This design was run with modified .lib files in place of the original ASAP7 PDK's. Gate delays, capacitances and power were changed (see the excerpt below), so these are not the results of the original ASAP7. The PDK's .lef, .gds and wire RC files are unchanged.

[src/rtl/sequence_framer_0110_pkg.sv]
// Shared definitions for the 0110 framer and its matching detector:
// FSM state encoding and the default sync header.
package sequence_framer_0110_pkg;

  typedef enum logic [1:0] {
    ST_IDLE,
    ST_SYNC,
    ST_DATA,
    ST_PARITY
  } state_t;

  localparam int DEF_SYNC_W = 4;
  localparam logic [DEF_SYNC_W-1:0] DEF_SYNC_PAT = 4'b0110;

  // Index width able to count 0..n-1.
  function automatic int idx_w(input int n);
    return (n <= 2) ? 1 : $clog2(n);
  endfunction

endpackage

[src/rtl/framer_shift_reg.sv]
// Loadable MSB-first parallel-to-serial shifter with a bit index and last-bit flag.
// Load takes priority over shift; zeros fill from the right so an emptied register reads 0.
module framer_shift_reg
  import sequence_framer_0110_pkg::*;
#(
  parameter int W  = 13,
  parameter int CW = idx_w(W)
) (
  input  logic          clk,
  input  logic          reset,
  input  logic          load,
  input  logic          shift,
  input  logic [W-1:0]  load_dat,
  output logic          msb,
  output logic [CW-1:0] idx,
  output logic          last
);

  localparam logic [CW-1:0] LAST_IDX = CW'(W - 1);

  logic [W-1:0]  sr_q, sr_d;
  logic [CW-1:0] idx_q, idx_d;

  always_comb begin
    sr_d  = sr_q;
    idx_d = idx_q;
    if (load) begin
      sr_d  = load_dat;
      idx_d = '0;
    end else if (shift) begin
      sr_d  = {sr_q[W-2:0], 1'b0};
      idx_d = (idx_q == LAST_IDX) ? '0 : idx_q + 1'b1;
    end
  end

  always_ff @(posedge clk or posedge reset) begin
    if (reset) begin
      sr_q  <= '0;
      idx_q <= '0;
    end else begin
      sr_q  <= sr_d;
      idx_q <= idx_d;
    end
  end

  assign msb  = sr_q[W-1];
  assign idx  = idx_q;
  assign last = (idx_q == LAST_IDX);

endmodule

[src/rtl/sequence_framer_0110.sv]
// Serial framer: sync header, MSB-first payload, even parity bit, with a
// one-word holding buffer so frames run back-to-back without gaps.
module sequence_framer_0110
  import sequence_framer_0110_pkg::*;
#(
  parameter int                DATA_W   = 8,
  parameter int                SYNC_W   = DEF_SYNC_W,
  parameter logic [SYNC_W-1:0] SYNC_PAT = DEF_SYNC_PAT
) (
  input  logic              clk,
  input  logic              reset,
  input  logic [DATA_W-1:0] in_data,
  input  logic              in_valid,
  output logic              in_ready,
  output logic              dout,
  output logic              dout_valid,
  output logic              frame_done,
  output logic              busy,
  output logic [7:0]        frame_cnt
);

  localparam int FRAME_W = SYNC_W + DATA_W + 1;
  localparam int CW      = idx_w(FRAME_W);
  localparam logic [CW-1:0] SYNC_END = CW'(SYNC_W - 1);
  localparam logic [CW-1:0] DATA_END = CW'(SYNC_W + DATA_W - 1);

  state_t            state_q, state_d;
  logic [DATA_W-1:0] buf_q, buf_d;
  logic              buf_full_q, buf_full_d;
  logic              in_ready_q, in_ready_d;
  logic              dout_valid_q, dout_valid_d;
  logic              frame_done_q, frame_done_d;
  logic [7:0]        frame_cnt_q, frame_cnt_d;

  logic              accept;
  logic              sr_load, sr_shift, sr_msb, sr_last;
  logic [CW-1:0]     sr_idx;
  logic [FRAME_W-1:0] frame_word;

  assign frame_word = {SYNC_PAT, buf_q, ^buf_q};

  framer_shift_reg #(.W(FRAME_W), .CW(CW)) u_shift (
    .clk      (clk),
    .reset    (reset),
    .load     (sr_load),
    .shift    (sr_shift),
    .load_dat (frame_word),
    .msb      (sr_msb),
    .idx      (sr_idx),
    .last     (sr_last)
  );

  always_comb begin
    state_d     = state_q;
    buf_d       = buf_q;
    buf_full_d  = buf_full_q;
    frame_cnt_d = frame_cnt_q;
    sr_load     = 1'b0;
    sr_shift    = 1'b0;
    accept      = in_valid & in_ready_q;

    case (state_q)
      ST_IDLE: begin
        if (buf_full_q) begin
          sr_load = 1'b1;
          state_d = ST_SYNC;
        end
      end
      ST_SYNC: begin
        sr_shift = 1'b1;
        if (sr_idx == SYNC_END) state_d = ST_DATA;
      end
      ST_DATA: begin
        sr_shift = 1'b1;
        if (sr_idx == DATA_END) state_d = ST_PARITY;
      end
      ST_PARITY: begin
        if (sr_last) begin
          frame_cnt_d = frame_cnt_q + 8'd1;
          // Reloading straight from PARITY keeps dout_valid continuous.
          if (buf_full_q) begin
            sr_load = 1'b1;
            state_d = ST_SYNC;
          end else begin
            sr_shift = 1'b1;
            state_d  = ST_IDLE;
          end
        end else begin
          state_d = ST_IDLE;
        end
      end
      default: state_d = ST_IDLE;
    endcase

    if (sr_load) buf_full_d = 1'b0;
    if (accept) begin
      buf_d      = in_data;
      buf_full_d = 1'b1;
    end

    in_ready_d   = ~buf_full_d;
    dout_valid_d = (state_d != ST_IDLE);
    frame_done_d = (state_d == ST_PARITY);
  end

  always_ff @(posedge clk or posedge reset) begin
    if (reset) begin
      state_q      <= ST_IDLE;
      buf_q        <= '0;
      buf_full_q   <= 1'b0;
      in_ready_q   <= 1'b0;
      dout_valid_q <= 1'b0;
      frame_done_q <= 1'b0;
      frame_cnt_q  <= '0;
    end else begin
      state_q      <= state_d;
      buf_q        <= buf_d;
      buf_full_q   <= buf_full_d;
      in_ready_q   <= in_ready_d;
      dout_valid_q <= dout_valid_d;
      frame_done_q <= frame_done_d;
      frame_cnt_q  <= frame_cnt_d;
    end
  end

  assign in_ready   = in_ready_q;
  assign dout       = sr_msb;
  assign dout_valid = dout_valid_q;
  assign frame_done = frame_done_q;
  assign busy       = (state_q != ST_IDLE) | buf_full_q;
  assign frame_cnt  = frame_cnt_q;

endmodule

[config.mk]
export PLATFORM = asap7
export DESIGN_NAME = sequence_framer_0110
export DESIGN_NICKNAME = d
export VERILOG_FILES = /design/src/rtl/sequence_framer_0110_pkg.sv /design/src/rtl/framer_shift_reg.sv /design/src/rtl/sequence_framer_0110.sv
export SDC_FILE = /design/constraint.sdc
export NUM_CORES = 1
export LEC_CHECK = 0
export BUFFER_PORTS_ARGS = -buffer_cell BUFx2_ASAP7_75t_R
export CAP_MARGIN = 20
export CORE_AREA = 1 1 11.1 11.3
export CORNER = TC
export DETAILED_ROUTE_END_ITERATION = 7
export DIE_AREA = 0 0 12.1 12.3
export SYNTH_ARGS = -nofsm -noshare
export SYNTH_HDL_FRONTEND = slang
export SYNTH_SLANG_ARGS = --single-unit
export TC_NLDM_LIB_FILES = /design/modified/asap7sc7p5t_AO_RVT_TT_nldm_211120.lib /design/modified/asap7sc7p5t_INVBUF_RVT_TT_nldm_220122.lib /design/modified/asap7sc7p5t_OA_RVT_TT_nldm_211120.lib /design/modified/asap7sc7p5t_SIMPLE_RVT_TT_nldm_211120.lib /design/modified/asap7sc7p5t_SEQ_RVT_TT_nldm_220123.lib
export TNS_END_PERCENT = 1
[constraint.sdc]
# times in ps, capacitances in fF
create_clock -name clk -period 290 [get_ports clk]
set_clock_uncertainty 5 [all_clocks]
set_input_delay 58 -clock clk [delete_from_list [all_inputs] [get_ports clk]]
set_output_delay 58 -clock clk [all_outputs]
set_load 2 [all_outputs]
[asap7_excerpts/config.mk]
# Some lines of asap7/config.mk
# The design's config.mk overrides what is set with ?=.
export DONT_USE_CELLS          = *x1p*_ASAP7* *xp*_ASAP7*
export DONT_USE_CELLS          += SDF* ICG*
export PLACE_DENSITY ?= 0.60
export MIN_ROUTING_LAYER       ?= M2
export MIN_CLK_ROUTING_LAYER   ?= M4
export MAX_ROUTING_LAYER       ?= M7
[asap7_excerpts/tech.lef]
# Some lines of asap7/lef/asap7_tech_1x_201209.lef
LAYER M2
  TYPE ROUTING ;
  DIRECTION HORIZONTAL ;
  WIDTH 0.018 ;
  PITCH 0.045 0.036 ;
END M2
LAYER M3
  TYPE ROUTING ;
  DIRECTION VERTICAL ;
  PITCH 0.036 ;
  WIDTH 0.018 ;
END M3
LAYER M4
  TYPE ROUTING ;
  DIRECTION HORIZONTAL ;
  PITCH 0.048 ;
  WIDTH 0.024 ;
END M4
LAYER M5
  TYPE ROUTING ;
  DIRECTION VERTICAL ;
  PITCH 0.048 ;
  WIDTH 0.024 ;
END M5
LAYER M6
  TYPE ROUTING ;
  DIRECTION HORIZONTAL ;
  PITCH 0.064 ;
  WIDTH 0.032 ;
END M6
LAYER M7
  TYPE ROUTING ;
  DIRECTION VERTICAL ;
  PITCH 0.064 ;
  WIDTH 0.032 ;
  TYPE ROUTING ;
  DIRECTION VERTICAL ;
END M7
# Some lines of asap7/lef/asap7sc7p5t_28_R_1x_220121a.lef
SITE asap7sc7p5t
  CLASS CORE ;
  SIZE 0.054 BY 0.270 ;
END asap7sc7p5t
[asap7_excerpts/setRC.tcl]
# Some lines of asap7/setRC.tcl
# Resistance in kohm and capacitance in fF, per um of wire. Final timing uses extracted values instead.
set_layer_rc -layer M2 -resistance 4.62311E-02 -capacitance 1.84542E-01
set_layer_rc -layer M3 -resistance 3.63251E-02 -capacitance 1.53955E-01
set_layer_rc -layer M4 -resistance 2.03083E-02 -capacitance 1.89434E-01
set_layer_rc -layer M5 -resistance 1.93005E-02 -capacitance 1.71593E-01
set_layer_rc -layer M6 -resistance 1.18619E-02 -capacitance 1.76146E-01
set_layer_rc -layer M7 -resistance 1.25311E-02 -capacitance 1.47030E-01
set_wire_rc -signal -resistance 3.23151E-02 -capacitance 1.73323E-01
set_wire_rc -clock -resistance 5.13971E-02 -capacitance 1.44549E-01
[asap7_excerpts/modified/cells.lib]
/* Modified .lib (not the original ASAP7 values) */
/* An excerpt, not the whole library; the values are the modified ones that the flow read. Cells:
   for some kinds of gate, the type with the most total area after synthesis of the first run. It
   also covers part of the worst setup path after layout of the first run. Some of that path's arcs
   have their delay table, with only the index points near the path's slews and loads. Of an arc's
   conditions, only those that set its delay on the path are kept. Further tables are examples, with
   their first few index points only. Units and nominal conditions, the same in each file, are given
   once. Everything else is left out. */
/* /design/modified/asap7sc7p5t_AO_RVT_TT_nldm_211120.lib (modified) */
library (asap7sc7p5t_AO_RVT_TT_nldm_211120) {
  delay_model : table_lookup;
  capacitive_load_unit (1,ff);
  leakage_power_unit : "1pW";
  time_unit : "1ps";
  voltage_unit : "1V";
  input_threshold_pct_fall : 50;
  input_threshold_pct_rise : 50;
  nom_voltage : 0.7;
  output_threshold_pct_fall : 50;
  output_threshold_pct_rise : 50;
  slew_lower_threshold_pct_fall : 10;
  slew_lower_threshold_pct_rise : 10;
  slew_upper_threshold_pct_fall : 90;
  slew_upper_threshold_pct_rise : 90;
  lu_table_template (delay_template_7x7_x1) {
    variable_1 : input_net_transition;
    variable_2 : total_output_net_capacitance;
  }
  cell (AO21x1_ASAP7_75t_R) {
    area : 0.08748;
    leakage_power () {
      value : 146.813;
    }
    pin (Y) {
      direction : output;
      function : "(A1 * A2) + (B)";
    }
    pin (A1) {
      direction : input;
      capacitance : 0.528224;
      rise_capacitance : 0.528224;
      fall_capacitance : 0.520105;
    }
    pin (A2) {
      direction : input;
      capacitance : 0.541519;
      rise_capacitance : 0.541519;
      fall_capacitance : 0.541129;
    }
    pin (B) {
      direction : input;
      capacitance : 0.5422;
      rise_capacitance : 0.536284;
      fall_capacitance : 0.5422;
    }
  }
  cell (AO22x2_ASAP7_75t_R) {
    area : 0.1458;
    pin (Y) {
      direction : output;
      function : "(A1 * A2) + (B1 * B2)";
      timing () {
        related_pin : "B2";
        timing_sense : positive_unate;
        timing_type : combinational;
        when : "(!A1 * A2 * B1)";
        cell_fall (delay_template_7x7_x1) {
          index_1 ("5, 10");
          index_2 ("1.44, 2.88, 5.76");
          values ( \
            "21.9843, 25.0603, 30.0876", \
            "23.2581, 26.3265, 31.3777" \
          );
        }
      }
    }
    pin (A1) {
      direction : input;
      capacitance : 0.484684;
      rise_capacitance : 0.484684;
      fall_capacitance : 0.483691;
    }
    pin (A2) {
      direction : input;
      capacitance : 0.530744;
      rise_capacitance : 0.52451;
      fall_capacitance : 0.530744;
    }
    pin (B1) {
      direction : input;
      capacitance : 0.518804;
      rise_capacitance : 0.518804;
      fall_capacitance : 0.510857;
    }
    pin (B2) {
      direction : input;
      capacitance : 0.555646;
      rise_capacitance : 0.555618;
      fall_capacitance : 0.555646;
    }
  }
}
/* /design/modified/asap7sc7p5t_INVBUF_RVT_TT_nldm_220122.lib (modified) */
library (asap7sc7p5t_INVBUF_RVT_TT_nldm_211120) {
  lu_table_template (delay_template_7x7_x1) {
    variable_1 : input_net_transition;
    variable_2 : total_output_net_capacitance;
  }
  power_lut_template (power_template_7x7_x1) {
    variable_1 : input_transition_time;
    variable_2 : total_output_net_capacitance;
  }
  cell (BUFx2_ASAP7_75t_R) {
    area : 0.0729;
    leakage_power () {
      value : 115.962;
    }
    pin (Y) {
      direction : output;
      function : "A";
    }
    pin (A) {
      direction : input;
      capacitance : 0.502222;
      rise_capacitance : 0.502222;
      fall_capacitance : 0.502176;
    }
  }
  cell (BUFx3_ASAP7_75t_R) {
    area : 0.08748;
    pin (Y) {
      direction : output;
      function : "A";
      timing () {
        related_pin : "A";
        timing_sense : positive_unate;
        timing_type : combinational;
        cell_fall (delay_template_7x7_x1) {
          index_1 ("40, 80");
          index_2 ("2.88, 5.76, 11.52");
          values ( \
            "17.1123, 19.274, 23.0246", \
            "22.0123, 24.3001, 28.179" \
          );
        }
      }
    }
    pin (A) {
      direction : input;
      capacitance : 0.591815;
      rise_capacitance : 0.591815;
      fall_capacitance : 0.591792;
    }
  }
  cell (INVx1_ASAP7_75t_R) {
    area : 0.04374;
    leakage_power () {
      value : 49.624;
    }
    pin (Y) {
      direction : output;
      function : "!A";
      timing () {
        related_pin : "A";
        timing_sense : negative_unate;
        timing_type : combinational;
        cell_rise (delay_template_7x7_x1) {
          index_1 ("5, 10");
          index_2 ("0.72, 1.44, 2.88");
          values ( \
            "4.62779, 6.59364, 10.4356", \
            "5.82857, 7.78265, 11.5996" \
          );
        }
      }
      internal_power () {
        related_pin : "A";
        rise_power (power_template_7x7_x1) {
          index_1 ("5, 10, 20");
          index_2 ("0.72, 1.44, 2.88");
          values ( \
            "0.136165, 0.139728, 0.142135", \
            "0.130185, 0.133547, 0.134576", \
            "0.128089, 0.130213, 0.134437" \
          );
        }
      }
    }
    pin (A) {
      direction : input;
      capacitance : 0.539337;
      rise_capacitance : 0.539337;
      fall_capacitance : 0.539093;
    }
  }
}
/* /design/modified/asap7sc7p5t_OA_RVT_TT_nldm_211120.lib (modified) */
library (asap7sc7p5t_OA_RVT_TT_nldm_211120) {
  lu_table_template (delay_template_7x7_x1) {
    variable_1 : input_net_transition;
    variable_2 : total_output_net_capacitance;
  }
  cell (OA21x2_ASAP7_75t_R) {
    area : 0.10206;
    leakage_power () {
      value : 144.036;
    }
    pin (Y) {
      direction : output;
      function : "(A1 * B) + (A2 * B)";
      timing () {
        related_pin : "A2";
        timing_sense : positive_unate;
        timing_type : combinational;
        cell_fall (delay_template_7x7_x1) {
          index_1 ("5, 10");
          index_2 ("1.44, 2.88");
          values ( \
            "16.3872, 18.77", \
            "17.3278, 19.7183" \
          );
        }
      }
    }
    pin (A1) {
      direction : input;
      capacitance : 0.499216;
      rise_capacitance : 0.49243;
      fall_capacitance : 0.499216;
    }
    pin (A2) {
      direction : input;
      capacitance : 0.526402;
      rise_capacitance : 0.525532;
      fall_capacitance : 0.526402;
    }
    pin (B) {
      direction : input;
      capacitance : 0.515389;
      rise_capacitance : 0.515389;
      fall_capacitance : 0.5086;
    }
  }
}
/* /design/modified/asap7sc7p5t_SIMPLE_RVT_TT_nldm_211120.lib (modified) */
library (asap7sc7p5t_SIMPLE_RVT_TT_nldm_211120) {
  lu_table_template (delay_template_7x7_x1) {
    variable_1 : input_net_transition;
    variable_2 : total_output_net_capacitance;
  }
  power_lut_template (power_template_7x7_x1) {
    variable_1 : input_transition_time;
    variable_2 : total_output_net_capacitance;
  }
  cell (AND3x1_ASAP7_75t_R) {
    area : 0.08748;
    leakage_power () {
      value : 176.33;
    }
    pin (Y) {
      direction : output;
      function : "(A * B * C)";
      timing () {
        related_pin : "A";
        timing_sense : positive_unate;
        timing_type : combinational;
        cell_rise (delay_template_7x7_x1) {
          index_1 ("5, 10, 20");
          index_2 ("0.72, 1.44");
          values ( \
            "15.3322, 17.9799", \
            "16.2393, 18.9201", \
            "18.2456, 20.8493" \
          );
        }
      }
    }
    pin (A) {
      direction : input;
      capacitance : 0.53078;
      rise_capacitance : 0.530192;
      fall_capacitance : 0.53078;
    }
    pin (B) {
      direction : input;
      capacitance : 0.497714;
      rise_capacitance : 0.497714;
      fall_capacitance : 0.486991;
    }
    pin (C) {
      direction : input;
      capacitance : 0.497061;
      rise_capacitance : 0.497061;
      fall_capacitance : 0.485349;
    }
  }
  cell (MAJx2_ASAP7_75t_R) {
    area : 0.13122;
    leakage_power () {
      value : 212.372;
    }
    pin (Y) {
      direction : output;
      function : "(A * B) + (A * C) + (B * C)";
      timing () {
        related_pin : "A";
        timing_sense : positive_unate;
        timing_type : combinational;
        cell_rise (delay_template_7x7_x1) {
          index_1 ("5, 10");
          index_2 ("1.44, 2.88, 5.76");
          values ( \
            "11.5574, 13.6083, 17.0904", \
            "12.3442, 14.3909, 17.8729" \
          );
        }
      }
    }
    pin (A) {
      direction : input;
      capacitance : 0.496023;
      rise_capacitance : 0.495721;
      fall_capacitance : 0.496023;
    }
    pin (B) {
      direction : input;
      capacitance : 0.935999;
      rise_capacitance : 0.928579;
      fall_capacitance : 0.935999;
    }
    pin (C) {
      direction : input;
      capacitance : 0.795978;
      rise_capacitance : 0.795978;
      fall_capacitance : 0.795288;
    }
  }
  cell (NAND2x1_ASAP7_75t_R) {
    area : 0.08748;
    leakage_power () {
      value : 112.22;
    }
    pin (Y) {
      direction : output;
      function : "(!A) + (!B)";
      timing () {
        related_pin : "A";
        timing_sense : negative_unate;
        timing_type : combinational;
        cell_rise (delay_template_7x7_x1) {
          index_1 ("5, 10, 20");
          index_2 ("0.72, 1.44");
          values ( \
            "5.81118, 7.47113", \
            "6.7718, 8.48624", \
            "8.82039, 10.5025" \
          );
        }
      }
    }
    pin (A) {
      direction : input;
      capacitance : 1.02979;
      rise_capacitance : 1.02979;
      fall_capacitance : 0.99213;
    }
    pin (B) {
      direction : input;
      capacitance : 1.02994;
      rise_capacitance : 1.0284;
      fall_capacitance : 1.02994;
    }
  }
  cell (NOR2x1_ASAP7_75t_R) {
    area : 0.08748;
    leakage_power () {
      value : 148.534;
    }
    pin (Y) {
      direction : output;
      function : "(!A * !B)";
      timing () {
        related_pin : "A";
        timing_sense : negative_unate;
        timing_type : combinational;
        cell_rise (delay_template_7x7_x1) {
          index_1 ("5, 10");
          index_2 ("0.72, 1.44");
          values ( \
            "5.03291, 6.55435", \
            "5.84828, 7.38173" \
          );
        }
      }
    }
    pin (A) {
      direction : input;
      capacitance : 0.700952;
      rise_capacitance : 0.67462;
      fall_capacitance : 0.700952;
    }
    pin (B) {
      direction : input;
      capacitance : 0.712026;
      rise_capacitance : 0.712026;
      fall_capacitance : 0.710297;
    }
  }
  cell (OR2x6_ASAP7_75t_R) {
    area : 0.17496;
    pin (Y) {
      direction : output;
      function : "(A) + (B)";
      timing () {
        related_pin : "A";
        timing_sense : positive_unate;
        timing_type : combinational;
        cell_fall (delay_template_7x7_x1) {
          index_1 ("40, 80");
          index_2 ("2.88, 5.76, 11.52");
          values ( \
            "32.5704, 35.1114, 39.2169", \
            "41.3143, 43.9921, 48.2554" \
          );
        }
      }
    }
    pin (A) {
      direction : input;
      capacitance : 0.843911;
      rise_capacitance : 0.843911;
      fall_capacitance : 0.843396;
    }
    pin (B) {
      direction : input;
      capacitance : 0.832424;
      rise_capacitance : 0.814056;
      fall_capacitance : 0.832424;
    }
  }
  cell (OR4x1_ASAP7_75t_R) {
    area : 0.10206;
    leakage_power () {
      value : 97.7096;
    }
    pin (Y) {
      direction : output;
      function : "(A) + (B) + (C) + (D)";
    }
    pin (A) {
      direction : input;
      capacitance : 0.494825;
      rise_capacitance : 0.494825;
      fall_capacitance : 0.491773;
    }
    pin (B) {
      direction : input;
      capacitance : 0.45804;
      rise_capacitance : 0.449091;
      fall_capacitance : 0.45804;
    }
    pin (C) {
      direction : input;
      capacitance : 0.454655;
      rise_capacitance : 0.445734;
      fall_capacitance : 0.454655;
    }
    pin (D) {
      direction : input;
      capacitance : 0.470803;
      rise_capacitance : 0.460477;
      fall_capacitance : 0.470803;
    }
  }
  cell (OR5x1_ASAP7_75t_R) {
    area : 0.11664;
    pin (Y) {
      direction : output;
      function : "(A) + (B) + (C) + (D) + (E)";
      timing () {
        related_pin : "E";
        timing_sense : positive_unate;
        timing_type : combinational;
        cell_fall (delay_template_7x7_x1) {
          index_1 ("10, 20, 40");
          index_2 ("0.72, 1.44, 2.88");
          values ( \
            "41.8771, 45.9459, 52.5032", \
            "43.5733, 47.6468, 54.1987", \
            "46.4809, 50.5667, 57.1093" \
          );
        }
      }
    }
    pin (A) {
      direction : input;
      capacitance : 0.428829;
      rise_capacitance : 0.428829;
      fall_capacitance : 0.427697;
    }
    pin (B) {
      direction : input;
      capacitance : 0.389824;
      rise_capacitance : 0.380269;
      fall_capacitance : 0.389824;
    }
    pin (C) {
      direction : input;
      capacitance : 0.388445;
      rise_capacitance : 0.378617;
      fall_capacitance : 0.388445;
    }
    pin (D) {
      direction : input;
      capacitance : 0.388968;
      rise_capacitance : 0.379344;
      fall_capacitance : 0.388968;
    }
    pin (E) {
      direction : input;
      capacitance : 0.419934;
      rise_capacitance : 0.409612;
      fall_capacitance : 0.419934;
    }
  }
  cell (TIEHIx1_ASAP7_75t_R) {
    area : 0.04374;
    leakage_power () {
      value : 1.43801;
    }
    pin (H) {
      direction : output;
      function : "1";
    }
  }
  cell (XNOR2x2_ASAP7_75t_R) {
    area : 0.16038;
    leakage_power () {
      value : 215.249;
    }
    pin (Y) {
      direction : output;
      function : "(A * B) + (!A * !B)";
      timing () {
        related_pin : "A";
        timing_sense : positive_unate;
        timing_type : combinational;
        when : "B";
        cell_rise (delay_template_7x7_x1) {
          index_1 ("5, 10");
          index_2 ("1.44, 2.88, 5.76");
          values ( \
            "14.0768, 16.4524, 20.5322", \
            "14.819, 17.1943, 21.2749" \
          );
        }
      }
      internal_power () {
        related_pin : "B";
        when : "!A";
        rise_power (power_template_7x7_x1) {
          index_1 ("5, 10, 20");
          index_2 ("1.44, 2.88");
          values ( \
            "0.763918, 0.776145", \
            "0.757742, 0.769462", \
            "0.748647, 0.760367" \
          );
        }
      }
    }
    pin (A) {
      direction : input;
      capacitance : 1.01156;
      rise_capacitance : 1.00713;
      fall_capacitance : 1.01156;
    }
    pin (B) {
      direction : input;
      capacitance : 0.977962;
      rise_capacitance : 0.977962;
      fall_capacitance : 0.869201;
    }
  }
}
/* /design/modified/asap7sc7p5t_SEQ_RVT_TT_nldm_220123.lib (modified) */
library (asap7sc7p5t_SEQ_RVT_TT_nldm_220123) {
  lu_table_template (delay_template_7x7) {
    variable_1 : input_net_transition;
    variable_2 : total_output_net_capacitance;
  }
  power_lut_template (passive_power_template_7x1) {
    variable_1 : input_transition_time;
  }
  cell (DFFASRHQNx1_ASAP7_75t_R) {
    area : 0.37908;
    leakage_power () {
      value : 369.35;
    }
    pin (QN) {
      direction : output;
      function : "IQN";
      timing () {
        related_pin : "CLK";
        timing_sense : non_unate;
        timing_type : rising_edge;
        cell_fall (delay_template_7x7) {
          index_1 ("5, 10, 20");
          index_2 ("2.88, 5.76, 11.52, 23.04");
          values ( \
            "44.3626, 53.2259, 67.4916, 93.0844", \
            "45.504, 54.3672, 68.636, 94.2262", \
            "47.7221, 56.5869, 70.8569, 96.4478" \
          );
        }
      }
    }
    pin (CLK) {
      direction : input;
      capacitance : 0.430496;
      rise_capacitance : 0.430496;
      fall_capacitance : 0.428819;
      internal_power () {
        when : "(!D * !RESETN * !SETN * !QN)";
        rise_power (passive_power_template_7x1) {
          index_1 ("5, 10");
          values ( \
            "0.413872, 0.409367" \
          );
        }
      }
    }
    pin (D) {
      direction : input;
      capacitance : 0.522361;
      rise_capacitance : 0.522361;
      fall_capacitance : 0.519642;
    }
    pin (RESETN) {
      direction : input;
      capacitance : 0.688005;
      rise_capacitance : 0.688005;
      fall_capacitance : 0.685711;
    }
    pin (SETN) {
      direction : input;
      capacitance : 1.00389;
      rise_capacitance : 1.00183;
      fall_capacitance : 1.00389;
    }
    ff (IQN,IQNN) {
      clear : "!SETN";
      clocked_on : "CLK";
      next_state : "!D";
      preset : "!RESETN";
    }
  }
}
Results with the modified .lib:
; ---- After elaboration in Yosys (flattened, before gate mapping)
; Index checks and enable logic that the tools add are counted.
[classes]
addsub = 2
mul = 0
n_div = 0
order_cmp = 0
eq_ne = 7
n_shift = 0
muxes = 19
bitwise_logic = 3
n_reduce_logical = 7
[op_table]
columns = cell, count
row1 = $mux W13, 2
row2 = $mux W4, 3
row3 = $add A8 B1 Y8 const B, 1
row4 = $eq A4 B4 Y1 const B, 2
row5 = $mux W2, 4
row6 = $pmux W2 S4, 1
row7 = $reduce_xor A8 Y1, 1
row8 = $mux W1, 7
row9 = $eq A2 B2 Y1 const B, 3
row10 = $reduce_bool A2 Y1, 3
row11 = $add A4 B1 Y4 const B, 1
row12 = $eq A4 B2 Y1 const B, 1
row13 = $pmux W1 S2, 2
row14 = $eq A2 B1 Y1 const B, 1
row15 = $logic_not A2 Y1, 1
row16 = $reduce_and A2 Y1, 1
row17 = $reduce_or A2 Y1, 1
row18 = $and A1 B1 Y1, 1
row19 = $not A1 Y1, 1
row20 = $or A1 B1 Y1, 1
[totals]
ff_bits = 39
latch_bits = 0
mem_bits_rw = 0
rom_bits = 0
input_bits = 11
output_inout_bits = 13
elab_cells = 47
mem_count = 0

; ---- Depth between registers and ports, before layout
; Gate-level depths: netlist of the first run.
[logic_depth]
depth_word = 6
ltp_mapped = 8
mapped_depth_nobuf = 5

; ---- Modules after synthesis
; Synthesis of the first run repeated with hierarchy kept, for this count alone.
[hier_totals]
cells_unflattened = 214
area_unflattened_um2 = 30.414
[by_module_without_submodules]
columns = module, instances, cells_each, area_per_inst_um2, seq_area_each_um2
row1 = sequence_framer_0110, 1, 120, 17.234, 8.340
row2 = framer_shift_reg, 1, 94, 13.180, 6.444

; ---- Least setup slack after synthesis of the first run
; No wires, ideal clock.
[synth_path]
path_kind = reg-to-reg
startpoint = reg state_q[0]
endpoint = reg frame_cnt_q[7] (netlist: frame_cnt[7])
setup_ps = 12.5
arrival_time_ps = 194.9
path_slack_ps = 77.6
stages_incl_launch_ff = 8
n_path_buf = 2
synth_period_minus_slack_ps = 212.4
path_cell_list = DFFASRHQNx1 BUFx6f OR2x6 OR5x1 BUFx3 OR3x1 OR3x1 XNOR2x1
[synth_between]
elab_chain_cells = 2
[synth_lines]
columns = item, line
row1 = "start, declared", sequence_framer_0110.sv:27  ; state_t state_q, state_d;
row2 = "start signal, assigned", sequence_framer_0110.sv:116  ; state_q <= state_d;
row3 = $eq A2 B2 Y1, sequence_framer_0110.sv:62  ; case (state_q)
row4 = $reduce_and A2 Y1 (no source line), --
row5 = "end signal, assigned", sequence_framer_0110.sv:122  ; frame_cnt_q <= frame_cnt_d;
row6 = "end, declared", sequence_framer_0110.sv:33  ; logic [7:0] frame_cnt_q, frame_cnt_d;
; No other way between the ends.
; A chain may end at the register's enable or synchronous reset.

; ---- Final worst setup path of the first run
[layout_path]
startpoint = reg state_q[0]
endpoint = reg u_shift.sr_q[1]
[layout_between]
elab_chain_cells = 4
word_cells_on_any_way = 9
[layout_lines]
columns = item, line
row1 = $eq A2 B2 Y1 or $eq A2 B1 Y1 (tied branches), sequence_framer_0110.sv:62
row2 = $reduce_or A2 Y1 (no source line), --
row3 = $pmux W1 S2, sequence_framer_0110.sv:62
row4 = $reduce_bool A2 Y1 (no source line), --
row5 = "end signal, assigned", framer_shift_reg.sv:41  ; sr_q <= sr_d;
row6 = "end, declared", framer_shift_reg.sv:21  ; logic [W-1:0] sr_q, sr_d;
; Parallel ways exist; a longest one is shown, timed or not.

; ---- The excerpt's cells in the synthesized netlist of the first run
[synth_cell_usage]
columns = lib_cell, count, total_area_um2
row1 = DFFASRHQNx1, 39, 14.784
row2 = XNOR2x2, 11, 1.764
row3 = INVx1, 40, 1.750
row4 = OA21x2, 17, 1.735
row5 = AO21x1, 18, 1.575
row6 = NAND2x1, 14, 1.225
row7 = AO22x2, 7, 1.021
row8 = AND3x1, 7, 0.612
row9 = BUFx2, 8, 0.583
row10 = NOR2x1, 4, 0.350
row11 = OR4x1, 3, 0.306
row12 = BUFx3, 2, 0.175
row13 = OR2x6, 1, 0.175
row14 = MAJx2, 1, 0.131
row15 = OR5x1, 1, 0.117
row16 = TIEHIx1, 1, 0.044
row17 = types not in the excerpt (14), 29, 3.514
row18 = all cells, 203, 29.860

; ---- Cell delays on the worst setup path of the routed design of the first run
; Extracted parasitics: loads include the wires, and delays are computed at the effective capacitance, not at the whole load.
[layout_path_start]
path_kind = reg-to-reg
launch_clk_at_ps = 27.4
[layout_path_arcs]
columns = lib_cell, arc, edge_in_out, wire_delay_in_ps, input_transition_ps, load_fF, cell_delay_ps, t_out_ps
row1 = DFFASRHQNx1, CLK->QN, rise->fall, 0.0, 18.4, 6.38, 57.6, 85.0
row2 = OR2x6, A->Y, fall->fall, 0.6, 41.2, 3.18, 33.0, 118.7
row3 = OR5x1, E->Y, fall->fall, 0.2, 10.9, 1.39, 45.7, 164.6
row4 = AO21x1, A2->Y, fall->fall, 0.2, 19.1, 7.54, 40.0, 204.7
row5 = BUFx3, A->Y, fall->fall, 1.2, 50.7, 4.64, 19.5, 225.5
row6 = OA21x2, A2->Y, fall->fall, 0.4, 9.8, 0.73, 16.1, 242.0
row7 = AO22x2, B2->Y, fall->fall, 0.1, 6.2, 0.63, 20.6, 262.6
[layout_path_end]
arrival_time_ps = 262.7
required_ps = 309.1
path_slack_ps = 46.4

Results with the modified .lib:
==> results by group, run 1 <==
Status
  • Status: finished, final reports clean

Cells and area
  • Register area: 14.8 um^2
  • Fraction of layout instances using a drive strength above 1: 0.308
  • Fillers: 512
  • Nets: 276
  • Multi-input logic area: 12.4 um^2
  • Antenna diodes: 0
  • Finished Core Util: 0.355
  • Area Overhead vs Synth: 19.2%

Synthesis
  • Top cell type's share of synthesized area: 0.495
  • Cells after synthesis: 203
  • Complex-gate fraction of the synthesized area: 0.211
  • Seq/Total Area, Yosys: 0.495
  • Post-Syn Area: between 20 and 30 um^2
  • Post-Syn Area per Cell: 0.147 um^2
  • Xor/xnor cell area share of the yosys netlist: 0.0757
  • Synth top area cells: DFFASRHQNx1 (50%), XNOR2x2 (5.9%), INVx1 (5.9%), OA21x2 (5.8%), AO21x1 (5.3%)
  • Most used DFF post-synth: DFFASRHQNx1
  • Simple-Gate Fraction of Synth Area: 0.123
  • Yosys cell types: 30
  • Ys async rst share: 1.00
  • Main combinational cell family by area after synthesis: compound AO/OA/AOI/OAI gates
  • Yosys warns: 1
  • Seq cells post-synth: 39
  • Largest area contributor in the netlist: DFFASRHQNx1
  • Adder and majority cell fraction of the synthesized area: 0.00439
  • Top-count cell post-synth: INVx1
  • Most frequent cells after synthesis: INVx1 (40), DFFASRHQNx1 (39), AO21x1 (18)

Worst setup path
  • Register-to-register setup slack: 46 ps
  • Startpoint types: flop
  • Slowest cell on the critical path: DFFASRHQNx1
  • Worst EP required: between 300 and 400 ps
  • CP Buf/Inv Count: 1
  • Delay-heaviest family, CP: simple AND/OR/NAND/NOR gates
  • WP data arrival: around 260 ps
  • Max stage delay on crit path: approximately 58 ps
  • Worst-case reg-to-reg path depth: 6
  • Reg2Reg Launch Point: state_q[0]
  • Crit path capture type: flop
  • FF-to-FF End: u_shift.sr_q[1]
  • CP max FO: 11
  • WP depth: 6
  • CP cell instances: OR2x6 > OR5x1 > AO21x1 > BUFx3 > OA21x2 > AO22x2
  • Crit path kind: reg2reg

Floorplanning
  • Core box area: about 100 um^2
  • Chip Width: 12.1 um
  • Initial Util: 0.298
  • Io pins: 24
  • Placement Rows: 37
  • Chip Height: 12.3 um
  • Die Area: 149 um^2

Timing
  • Final Cycle Share: 0.840
  • Hold violation count in the final report: 0
  • Worst-margin pin slew: 89.4 ps
  • Max transition margin: 0.721
  • RSZ-0062 raised after global routing: false
  • Minimum clock period: 244 ps
  • Setup_tns: 0 ps
  • Setup violations, final: 0
  • Fmax: 4100 MHz
  • Fin. max-slew vios: 0

Pwr
  • Leak pwr: between 20 and 25 nW
  • Power per Cell Area: roughly 29,000 mW/mm^2
  • Maximum vdd drop: 0.00542 V

Global routing
  • First-pass GRT wire length: 794 um
  • Gr ovfl total: 0
  • Total Routing Usage GR: 0.0405
  • Pin count of the biggest net entering global routing: 40
  • Vias in the first global route: 1,765

Clock network
  • Worst-skew pair later-pin latency: 28 ps
  • Clock root buffer: BUFx2
  • H-tree levels: 2
  • CTS Hold Bufs: 0
  • Clk sinks: 39
  • Post-CTS resize count: 0
  • CTS buffer count: 5
  • Max Buffers Root-to-Sink: 2
  • Post-CTS setup buffers: 0
  • CTS tree: done
  • CTS clk-pin slew, worst paths: around 19 ps

Job
  • Max-Cap Viols: 0

Min path
  • Hold Crit Depth: 1
  • HP Start: u_shift.sr_q[8]
  • Hold path endpoint: u_shift.sr_q[9]
  • Worst hold path type: reg2reg

Placement
  • GP Congestion: 0.516
  • HPWL after DPL: 361 um
  • I/O Buffers: 23

Routing
  • Routed Wire Length: 479 um
  • Final antenna-violating net count: 0
  • DRT Pass-1 Iters: 3
  • Routed vias: 1,853
  • Remaining DRCs: 0
  • Initial DRC Count: 25
  • Routed WL per cell: 1.41 um
  • Avg Vias per Cell: 5.45
registers in the layout (all words and copies together), names as in the netlist:
name          flops
in_ready          1
dout_valid        1
frame_done        1
u_shift.idx       4
state_q           2
buf_q             8
buf_full_q        1
frame_cnt         8
u_shift.sr_q     13
worst max path at each step:
stage                          start              end  slack (ps)
after global routing      state_q[0]  u_shift.sr_q[3]          41
after detailed placement  state_q[0]  u_shift.sr_q[3]          49
final                     state_q[0]  u_shift.sr_q[1]          46
after floorplan           state_q[0]     frame_cnt[7]          78
after global placement    state_q[0]  u_shift.sr_q[1]          53
after CTS                 state_q[0]  u_shift.sr_q[3]          47
placed cells by master (no fill, tap or decap), types with 3 or more instances in the layout:
cell,instances
INVx1,40
DFFASRHQNx1,39
TIEHIx1,39
BUFx2,30
AO21x1,18
OA21x2,17
NAND2x1,14
XNOR2x2,11
AND3x1,7
AO22x2,7
AND2x2,5
BUFx3,5
NOR2x1,4
OAI22x1,4
AO22x1,4
OR4x1,3
OR3x1,3
metal layers:
layer / vias up / wire (um) / GRT usage
M1: 742 / - / -
M6: 0 / 0 / 0
M7: - / 0 / 0
M2: 1034 / 209 / 0.0933
M5: 0 / 8 / 0.0101
M4: 13 / 37 / 0.0183
M3: 64 / 224 / 0.0771
stage by stage:
step / instances / area, um^2 / worst slack, ps / power, mW / hold slack, ps
after detailed placement: 332 / 34.9 / 49.1 / 0.945 / 31.5
after global placement: 332 / 34.9 / 53.0 / 0.941 / 31.7
after floorplan: 241 / 31.5 / 77.6 / 0.908 / 29.4
after global routing: 340 / 35.6 / 41.2 / 1.06 / 30.4
final: 340 / 35.6 / 46.4 / 1.02 / 29.5
after CTS: 340 / 35.6 / 47.4 / 1.03 / 30.2
cells by family (layout without fill, tap and decap cells):
logic type / after synthesis / after routing
buf+inv: 51 / 76
xor+xnor: 14 / 14
simple gates: 40 / 40
flops: 39 / 39
fa+ha+maj: 1 / 1
compound gates: 57 / 57
other cells: 1 / 39
power breakdown:
group	total (mW)	switching, mW	internal, mW
registers	0.420	0.0524	0.368
clock network	0.0866	0.0482	0.0384
logic	0.515	0.196	0.319
total	1.02	0.297	0.725
layout make-up:
type,count,area share
Clock buffer,8,0.0201
Inverter,40,0.0491
Multi-Input combinational cell,112,0.348
Sequential cell,39,0.415
Tap cell,74,0.0606
Tie cell,39,0.0479
Timing Repair Buffer,28,0.0594
Note: power is estimated with default switching activity, not from simulation.
==> run 2: changes to the inputs <==
==> constraint.sdc (replaced) <==
# times in ps, capacitances in fF
create_clock -name clk -period 200 [get_ports clk]
set_clock_uncertainty 5 [all_clocks]
set_input_delay 40 -clock clk [delete_from_list [all_inputs] [get_ports clk]]
set_output_delay 40 -clock clk [all_outputs]
set_load 2 [all_outputs]
Results with the modified .lib:
==> results by group, run 2 (synthesis results as in run 1) <==
Cells and area
  • Commonest non-fill, non-tap cell in the layout: INVx1 (unchanged)
  • Multi-input logic area: 12.4 um^2 (about the same)
  • Top reg by flops: u_shift.sr_q (unchanged)
  • Antenna diodes: 0 (unchanged)
  • Finished Core Util: 0.370 (was 0.355)
  • Register area: 14.8 um^2 (unchanged)
  • Nets: 286 (was 276)
  • Most frequent cells in the layout: INVx1 (40), DFFASRHQNx1 (39), TIEHIx1 (39), BUFx2 (28), AO21x1 (18) (was INVx1 (40), DFFASRHQNx1 (39), TIEHIx1 (39), BUFx2 (30), AO21x1 (18))
  • Area Overhead vs Synth: 24.3% (was 19.2%)
  • Fillers: 495 (was 512)
  • Fraction of layout instances using a drive strength above 1: 0.333 (was 0.308)
  • Max FFs per register: 13 (unchanged)

Worst setup path
  • Max stage delay on crit path: 45 ps (was 58 ps)
  • Delay-heaviest family, CP: simple AND/OR/NAND/NOR gates (unchanged)
  • Crit path kind: reg2reg (unchanged)
  • Slowest cell on the critical path: OR5x1 (was DFFASRHQNx1)
  • Reg2Reg Launch Point: state_q[1] (was state_q[0])
  • Crit path capture type: flop (unchanged)
  • CP cell instances: OR2x6 > OR5x1 > AO21x1 > BUFx6f > OA211x2 > INVx1 (was OR2x6 > OR5x1 > AO21x1 > BUFx3 > OA21x2 > AO22x2)
  • Critical Path Source: state_q[1] (was state_q[0])
  • WP data arrival: 220 ps (was 263 ps)
  • Worst EP required: 215 ps (was 309 ps)
  • Register-to-register setup slack: -5 ps (was 46 ps)
  • CP Buf/Inv Count: 2 (was 1)
  • Startpoint types: flop (unchanged)
  • CP max FO: 22 (was 11)

Timing
  • Setup violations, final: 11 (was 0)
  • Worst-margin pin slew: 56.0 ps (was 89.4 ps)
  • Setup_tns: -29.6 ps (was 0 ps)
  • Final Cycle Share: 1.03 (was 0.840)
  • RSZ-0062 raised after global routing: true (was false)
  • Max transition margin: 0.825 (was 0.721)
  • Fin. max-slew vios: 0 (unchanged)
  • Hold violation count in the final report: 0 (unchanged)
  • Minimum clock period: 205 ps (was 244 ps)
  • Final WS setup: -5.44 ps (was 46.4 ps)
  • WHS: 14.2 ps (was 29.5 ps)
  • Fmax: 4870 MHz (was 4100 MHz)

Floorplanning
  • Die Area: 149 um^2 (unchanged)
  • Placement Rows: 37 (unchanged)
  • Io pins: 24 (unchanged)
  • Initial Util: 0.298 (unchanged)
  • Chip Height: 12.3 um (unchanged)
  • Core box area: 100 um^2 (unchanged)
  • Chip Width: 12.1 um (unchanged)

Clock network
  • CTS tree: done (unchanged)
  • Clk sinks: 39 (unchanged)
  • Clock root buffer: BUFx2 (unchanged)
  • Max Buffers Root-to-Sink: 2 (unchanged)
  • CTS buffer count: 5 (unchanged)
  • CTS Hold Bufs: 0 (unchanged)
  • CTS clk-pin slew, worst paths: 22 ps (was 19 ps)
  • H-tree levels: 2 (unchanged)
  • Post-CTS setup buffers: 0 (unchanged)
  • Worst-skew pair later-pin latency: 30 ps (was 28 ps)

Global routing
  • Gr busiest metal: M2 (unchanged)
  • First-pass GRT wire length: 849 um (was 794 um)
  • M3 usage: 0.0837 (was 0.0771)
  • Global routing usage on M2: 0.103 (was 0.0933)
  • GR Util M4: 0.0162 (was 0.0183)
  • Vias in the first global route: 1,834 (was 1,765)
  • Pin count of the biggest net entering global routing: 40 (unchanged)
  • Gr ovfl total: 0 (unchanged)
  • Total Routing Usage GR: 0.0436 (was 0.0405)

Routing
  • Routed WL per cell: 1.42 um (was 1.41 um)
  • Avg Vias per Cell: 5.52 (was 5.45)
  • Routed Wire Length: 498 um (was 479 um)
  • Remaining DRCs: 0 (unchanged)
  • Routed vias: 1,933 (was 1,853)
  • DRT Pass-1 Iters: 2 (was 3)
  • Initial DRC Count: 90 (was 25)
  • Final antenna-violating net count: 0 (unchanged)

Placement
  • I/O Buffers: 23 (unchanged)
  • HPWL after DPL: 371 um (was 361 um)
  • GP Congestion: 0.506 (was 0.516)

Pwr
  • Maximum vdd drop: 0.00822 V (was 0.00542 V)
  • Power per Cell Area: 42,900 mW/mm^2 (was 28,700 mW/mm^2)
  • Leak pwr: 27.2 nW (was 24.9 nW)

Status
  • Status: finished, violations left (was finished, final reports clean)
  • Failing checks: setup timing

Job
  • Max-Cap Viols: 0 (unchanged)

Min path
  • Worst hold path type: in2async (was reg2reg)
==> run 2: worst paths after layout <==
path                              endpoint  depth (start not counted)
max                             state_q[0]                          6
min in group clk                  buf_q[4]                          2
max in group asynchronous   u_shift.idx[0]                          3
max reg2reg                     state_q[0]                          6
min                           frame_cnt[7]                          3
min reg2reg                u_shift.sr_q[9]                          1
==> run 2: timing repair <==
| item | CTS | global route |
|---|---|---|
| pin swaps | 4 | 5 |
| hold endpoints to repair | 0 | 0 |
| resized for setup | 0 | 1 |
| setup endpoints to repair | 7 | 13 |
| cloned | 0 | 0 |
==> run 2: per-layer routing <==
metal | routed length [um] | up-vias
M7 | 0 | -
M6 | 0 | 0
M5 | 10 | 0
M4 | 33 | 12
M3 | 233 | 77
M2 | 220 | 1084
M1 | - | 760
==> run 2: report_power, final <==
part,switching (mW),internal (mW)
clock,0.0825,0.0955
combinational,0.314,0.507
sequential,0.0601,0.532
total,0.457,1.13
==> run 2: worst reg2reg max path, delay by kind of cell (launching register included) <==
kind	cells	stage delay (ps)
buffers and inverters	2	18
flip-flops	1	43
AO/OA/AOI/OAI	2	60
AND/OR/NAND/NOR	2	70
==> run 2: layout make-up <==
class | count | share of cell area
flip-flops and latches | 39 | 0.398
multi-input cells | 112 | 0.335
repair buffers | 38 | 0.0852
well taps | 74 | 0.0581
inverters | 40 | 0.0471
tie cells | 39 | 0.0460
clock buffers | 7 | 0.0271
clock inverters | 1 | 0.00314
==> run 2: through the flow <==
step / std cells / total power, mW / setup WS [ps] / area, um^2
global route: 350 / 1.65 / -5.64 / 37.1
floorplan: 241 / 1.32 / -3.52 / 31.5
detailed placement: 342 / 1.42 / -0.290 / 35.9
finish: 350 / 1.59 / -5.44 / 37.1
CTS: 350 / 1.59 / -1.09 / 37.1
global placement: 342 / 1.41 / 2.27 / 35.9
==> run 3: changes to the inputs <==
--- a/config.mk
+++ b/config.mk
@@ -5,12 +5,13 @@
 export SDC_FILE = /design/constraint.sdc
 export NUM_CORES = 1
 export LEC_CHECK = 0
+export ABC_AREA = 1
 export BUFFER_PORTS_ARGS = -buffer_cell BUFx2_ASAP7_75t_R
 export CAP_MARGIN = 20
-export CORE_AREA = 1 1 11.1 11.3
+export CORE_AREA = 1 1 12.3 12.5
 export CORNER = TC
 export DETAILED_ROUTE_END_ITERATION = 7
-export DIE_AREA = 0 0 12.1 12.3
+export DIE_AREA = 0 0 13.3 13.5
 export SYNTH_ARGS = -nofsm -noshare
 export SYNTH_HDL_FRONTEND = slang
 export SYNTH_SLANG_ARGS = --single-unit
Results with the modified .lib:
==> results by group, run 3 <==
Job
  • Max-Cap Viols: 0 (unchanged)

Cells and area
  • Design Area, Final: 43.1 um^2 (was 37.1 um^2)
  • Nets: 324 (was 286)
  • Max FFs per register: 13 (unchanged)
  • Non-Filler Instances: 398 (was 350)
  • Finished Core Util: 0.338 (was 0.370)
  • Top reg by flops: u_shift.sr_q (unchanged)
  • Most frequent cells in the layout: NOR2x1 (44), DFFASRHQNx1 (39), TIEHIx1 (39), NAND2x1 (32), INVx1 (27) (was INVx1 (40), DFFASRHQNx1 (39), TIEHIx1 (39), BUFx2 (28), AO21x1 (18))
  • Fraction of layout instances using a drive strength above 1: 0.309 (was 0.333)
  • Antenna diodes: 0 (unchanged)
  • Area Overhead vs Synth: 15.3% (was 24.3%)
  • Commonest non-fill, non-tap cell in the layout: NOR2x1 (was INVx1)

Floorplanning
  • Io pins: 24 (unchanged)
  • Chip Height: 13.5 um (was 12.3 um)
  • Placement Rows: 42 (was 37)
  • Die Area: 180 um^2 (was 149 um^2)
  • Core box area: 127 um^2 (was 100 um^2)
  • Initial Util: 0.293 (was 0.298)
  • Chip Width: 13.3 um (was 12.1 um)

Routing
  • Remaining DRCs: 0 (unchanged)
  • DR top layer: M5 (unchanged)
  • M4 routed wirelength: 32 um (was 33 um)
  • DRT Pass-1 Iters: 2 (unchanged)
  • Final antenna-violating net count: 0 (unchanged)
  • Avg Vias per Cell: 5.15 (was 5.52)
  • Routed Wire Length: 516 um (was 498 um)
  • Routed vias: 2,050 (was 1,933)
  • Initial DRC Count: 49 (was 90)
  • Routed wl M3: 244 um (was 233 um)
  • Routed WL per cell: 1.30 um (was 1.42 um)
  • Wire length on M2: 232 um (was 220 um)

Pwr
  • Leak pwr: 32.6 nW (was 27.2 nW)
  • Internal power: 1.16 mW (was 1.13 mW)
  • Switching share of power: 0.338 (was 0.287)
  • Power per Cell Area: 40,700 mW/mm^2 (was 42,900 mW/mm^2)
  • Maximum vdd drop: 0.0111 V (was 0.00822 V)
  • Clk pwr share: 0.089 (was 0.112)
  • P_sw: 0.593 mW (was 0.457 mW)
  • Comb power frac: 0.528 (was 0.516)
  • Reg power frac: 0.383 (was 0.372)

Timing
  • Fmax: 5970 MHz (was 4870 MHz)
  • WHS: 18.7 ps (was 14.2 ps)
  • Fin. max-slew vios: 0 (unchanged)
  • Minimum clock period: 167 ps (was 205 ps)
  • Max transition margin: 0.743 (was 0.825)
  • RSZ-0062 raised after global routing: false (was true)
  • Setup_tns: 0 ps (was -29.6 ps)
  • Final Cycle Share: 0.837 (was 1.03)
  • Hold violation count in the final report: 0 (unchanged)
  • Worst-margin pin slew: 82.1 ps (was 56.0 ps)
  • Setup violations, final: 0 (was 11)

Worst setup path
  • CP Buf/Inv Count: 2 (unchanged)
  • Crit path capture type: output port (was flop)
  • WP data arrival: 122 ps (was 220 ps)
  • Slowest cell on the critical path: DFFASRHQNx1 (was OR5x1)
  • CP max FO: 4 (was 22)
  • Max stage delay on crit path: 50 ps (was 45 ps)
  • CP cell instances: NAND2x1 > NOR2x1 > INVx1 > BUFx2 (was OR2x6 > OR5x1 > AO21x1 > BUFx6f > OA211x2 > INVx1)
  • Delay-heaviest family, CP: flip-flops (was simple AND/OR/NAND/NOR gates)
  • Crit path kind: reg2out (was reg2reg)
  • Worst EP required: 155 ps (was 215 ps)
  • Startpoint types: flop (unchanged)

Clock network
  • Clock root buffer: BUFx4 (was BUFx2)
  • Worst-skew pair later-pin latency: 30 ps (about the same)
  • CTS clk-pin slew, worst paths: 13 ps (was 22 ps)
  • Post-CTS setup buffers: 0 (unchanged)
  • Post-CTS resize count: 0 (unchanged)
  • H-tree levels: 2 (unchanged)
  • CTS Hold Bufs: 0 (unchanged)
  • Clk sinks: 39 (unchanged)
  • CTS buffer count: 5 (unchanged)
  • Max Buffers Root-to-Sink: 2 (unchanged)
  • CTS tree: done (unchanged)

Synthesis
  • Synth top area cells: DFFASRHQNx1 (40%), NOR2x1 (10%), NOR3x1 (7.7%), NAND2x1 (7.5%), XOR2x2 (6.0%) (was DFFASRHQNx1 (50%), XNOR2x2 (5.9%), INVx1 (5.9%), OA21x2 (5.8%), AO21x1 (5.3%))
  • Yosys cell types: 26 (was 30)
  • Adder and majority cell fraction of the synthesized area: 0 (was 0.00439)
  • Yosys warns: 1 (unchanged)
  • Cells after synthesis: 257 (was 203)
  • Post-Syn Area per Cell: 0.145 um^2 (was 0.147 um^2)
  • Top-count cell post-synth: NOR2x1 (was INVx1)
  • Post-Syn Area: 37.4 um^2 (was 29.9 um^2)
  • Most used DFF post-synth: DFFASRHQNx1 (unchanged)
  • Ys async rst share: 1.00 (unchanged)
  • Top cell type's share of synthesized area: 0.396 (was 0.495)
  • Seq cells post-synth: 39 (unchanged)
  • Complex-gate fraction of the synthesized area: 0.0820 (was 0.211)
  • Seq/Total Area, Yosys: 0.396 (was 0.495)
  • Xor/xnor cell area share of the yosys netlist: 0.0945 (was 0.0757)
  • Most frequent cells after synthesis: NOR2x1 (44), DFFASRHQNx1 (39), NAND2x1 (32) (was INVx1 (40), DFFASRHQNx1 (39), AO21x1 (18))
  • Largest area contributor in the netlist: DFFASRHQNx1 (unchanged)
  • Main combinational cell family by area after synthesis: simple AND/OR/NAND/NOR gates (was compound AO/OA/AOI/OAI gates)
  • Simple-Gate Fraction of Synth Area: 0.352 (was 0.123)

Placement
  • Placement Cell Area: 42.1 um^2 (was 35.9 um^2)
  • I/O Buffers: 23 (unchanged)
  • GP Congestion: 0.528 (was 0.506)
  • Placed Cells: 390 (was 342)
  • HPWL after DPL: 391 um (was 371 um)

Global routing
  • Vias in the first global route: 1,995 (was 1,834)
  • Total Routing Usage GR: 0.0373 (was 0.0436)
  • First-pass GRT wire length: 888 um (was 849 um)
  • Pin count of the biggest net entering global routing: 40 (unchanged)
  • Gr ovfl total: 0 (unchanged)

Status
  • Status: finished, final reports clean (was finished, violations left)

Min path
  • Worst hold path type: in2reg (was in2async)
==> run 3: final timing paths <==
| kind | from | end | slack (ps) | cells after the start |
|---|---|---|---|---|
| hold reg to reg | u_shift.sr_q[12] | u_shift.sr_q[12] | 33 | 1 |
| hold / removal | in_data[1] | buf_q[1] | 19 | 2 |
| max in group asynchronous | reset | u_shift.sr_q[11] | 148 | 3 |
| setup reg to reg | u_shift.idx[2] | u_shift.sr_q[3] | 37 | 8 |
| min in group asynchronous | reset | in_ready | 25 | 3 |
| setup / recovery | state_q[0] | busy | 33 | 4 |
==> run 3: power by group through the flow <==
| stage | logic [mW] | registers [mW] | clock network (mW) |
|---|---|---|---|
| 2_1_floorplan | 0.964 | 0.612 | 0 |
| 3_3_place_gp | 0.924 | 0.679 | 0 |
| 3_5_place_dp | 0.934 | 0.679 | 0 |
| 4_1_cts | 0.936 | 0.673 | 0.161 |
| 5_1_grt | 0.976 | 0.682 | 0.167 |
| 6_report | 0.927 | 0.672 | 0.156 |
==> run 3: cell type report <==
class | instances | area, um^2
clock inverter | 1 | 0.0729
inverter | 32 | 1.52
multi-input combinational | 170 | 19.7
tap | 84 | 2.45
tie | 39 | 1.71
sequential | 39 | 14.8
clock buffer | 7 | 0.889
fill | 587 | 84.3
timing repair buffer | 26 | 1.94
==> run 3: cell families (layout without fill, tap and decap cells) <==
kind of cell    after synthesis  after routing
xor+xnor                     22             22
simple gates                121            121
compound gates               27             27
flops                        39             39
other cells                   1             39
buf+inv                      47             66
==> run 3: through the flow <==
stage / total power, mW / worst slack [ps]
2_1_floorplan: 1.58 / 58.1
3_3_place_gp: 1.60 / 42.8
3_5_place_dp: 1.61 / 41.6
4_1_cts: 1.77 / 30.7
5_1_grt: 1.82 / 25.2
6_report: 1.75 / 32.5
==> run 3: per-layer routing <==
layer | vias to the layer above | GRT usage
M7 | - | 0
M3 | 55 | 0.0719
M2 | 1136 | 0.0875
M5 | 0 | 0.00697
M4 | 10 | 0.0161
M6 | 0 | 0
M1 | 849 | -
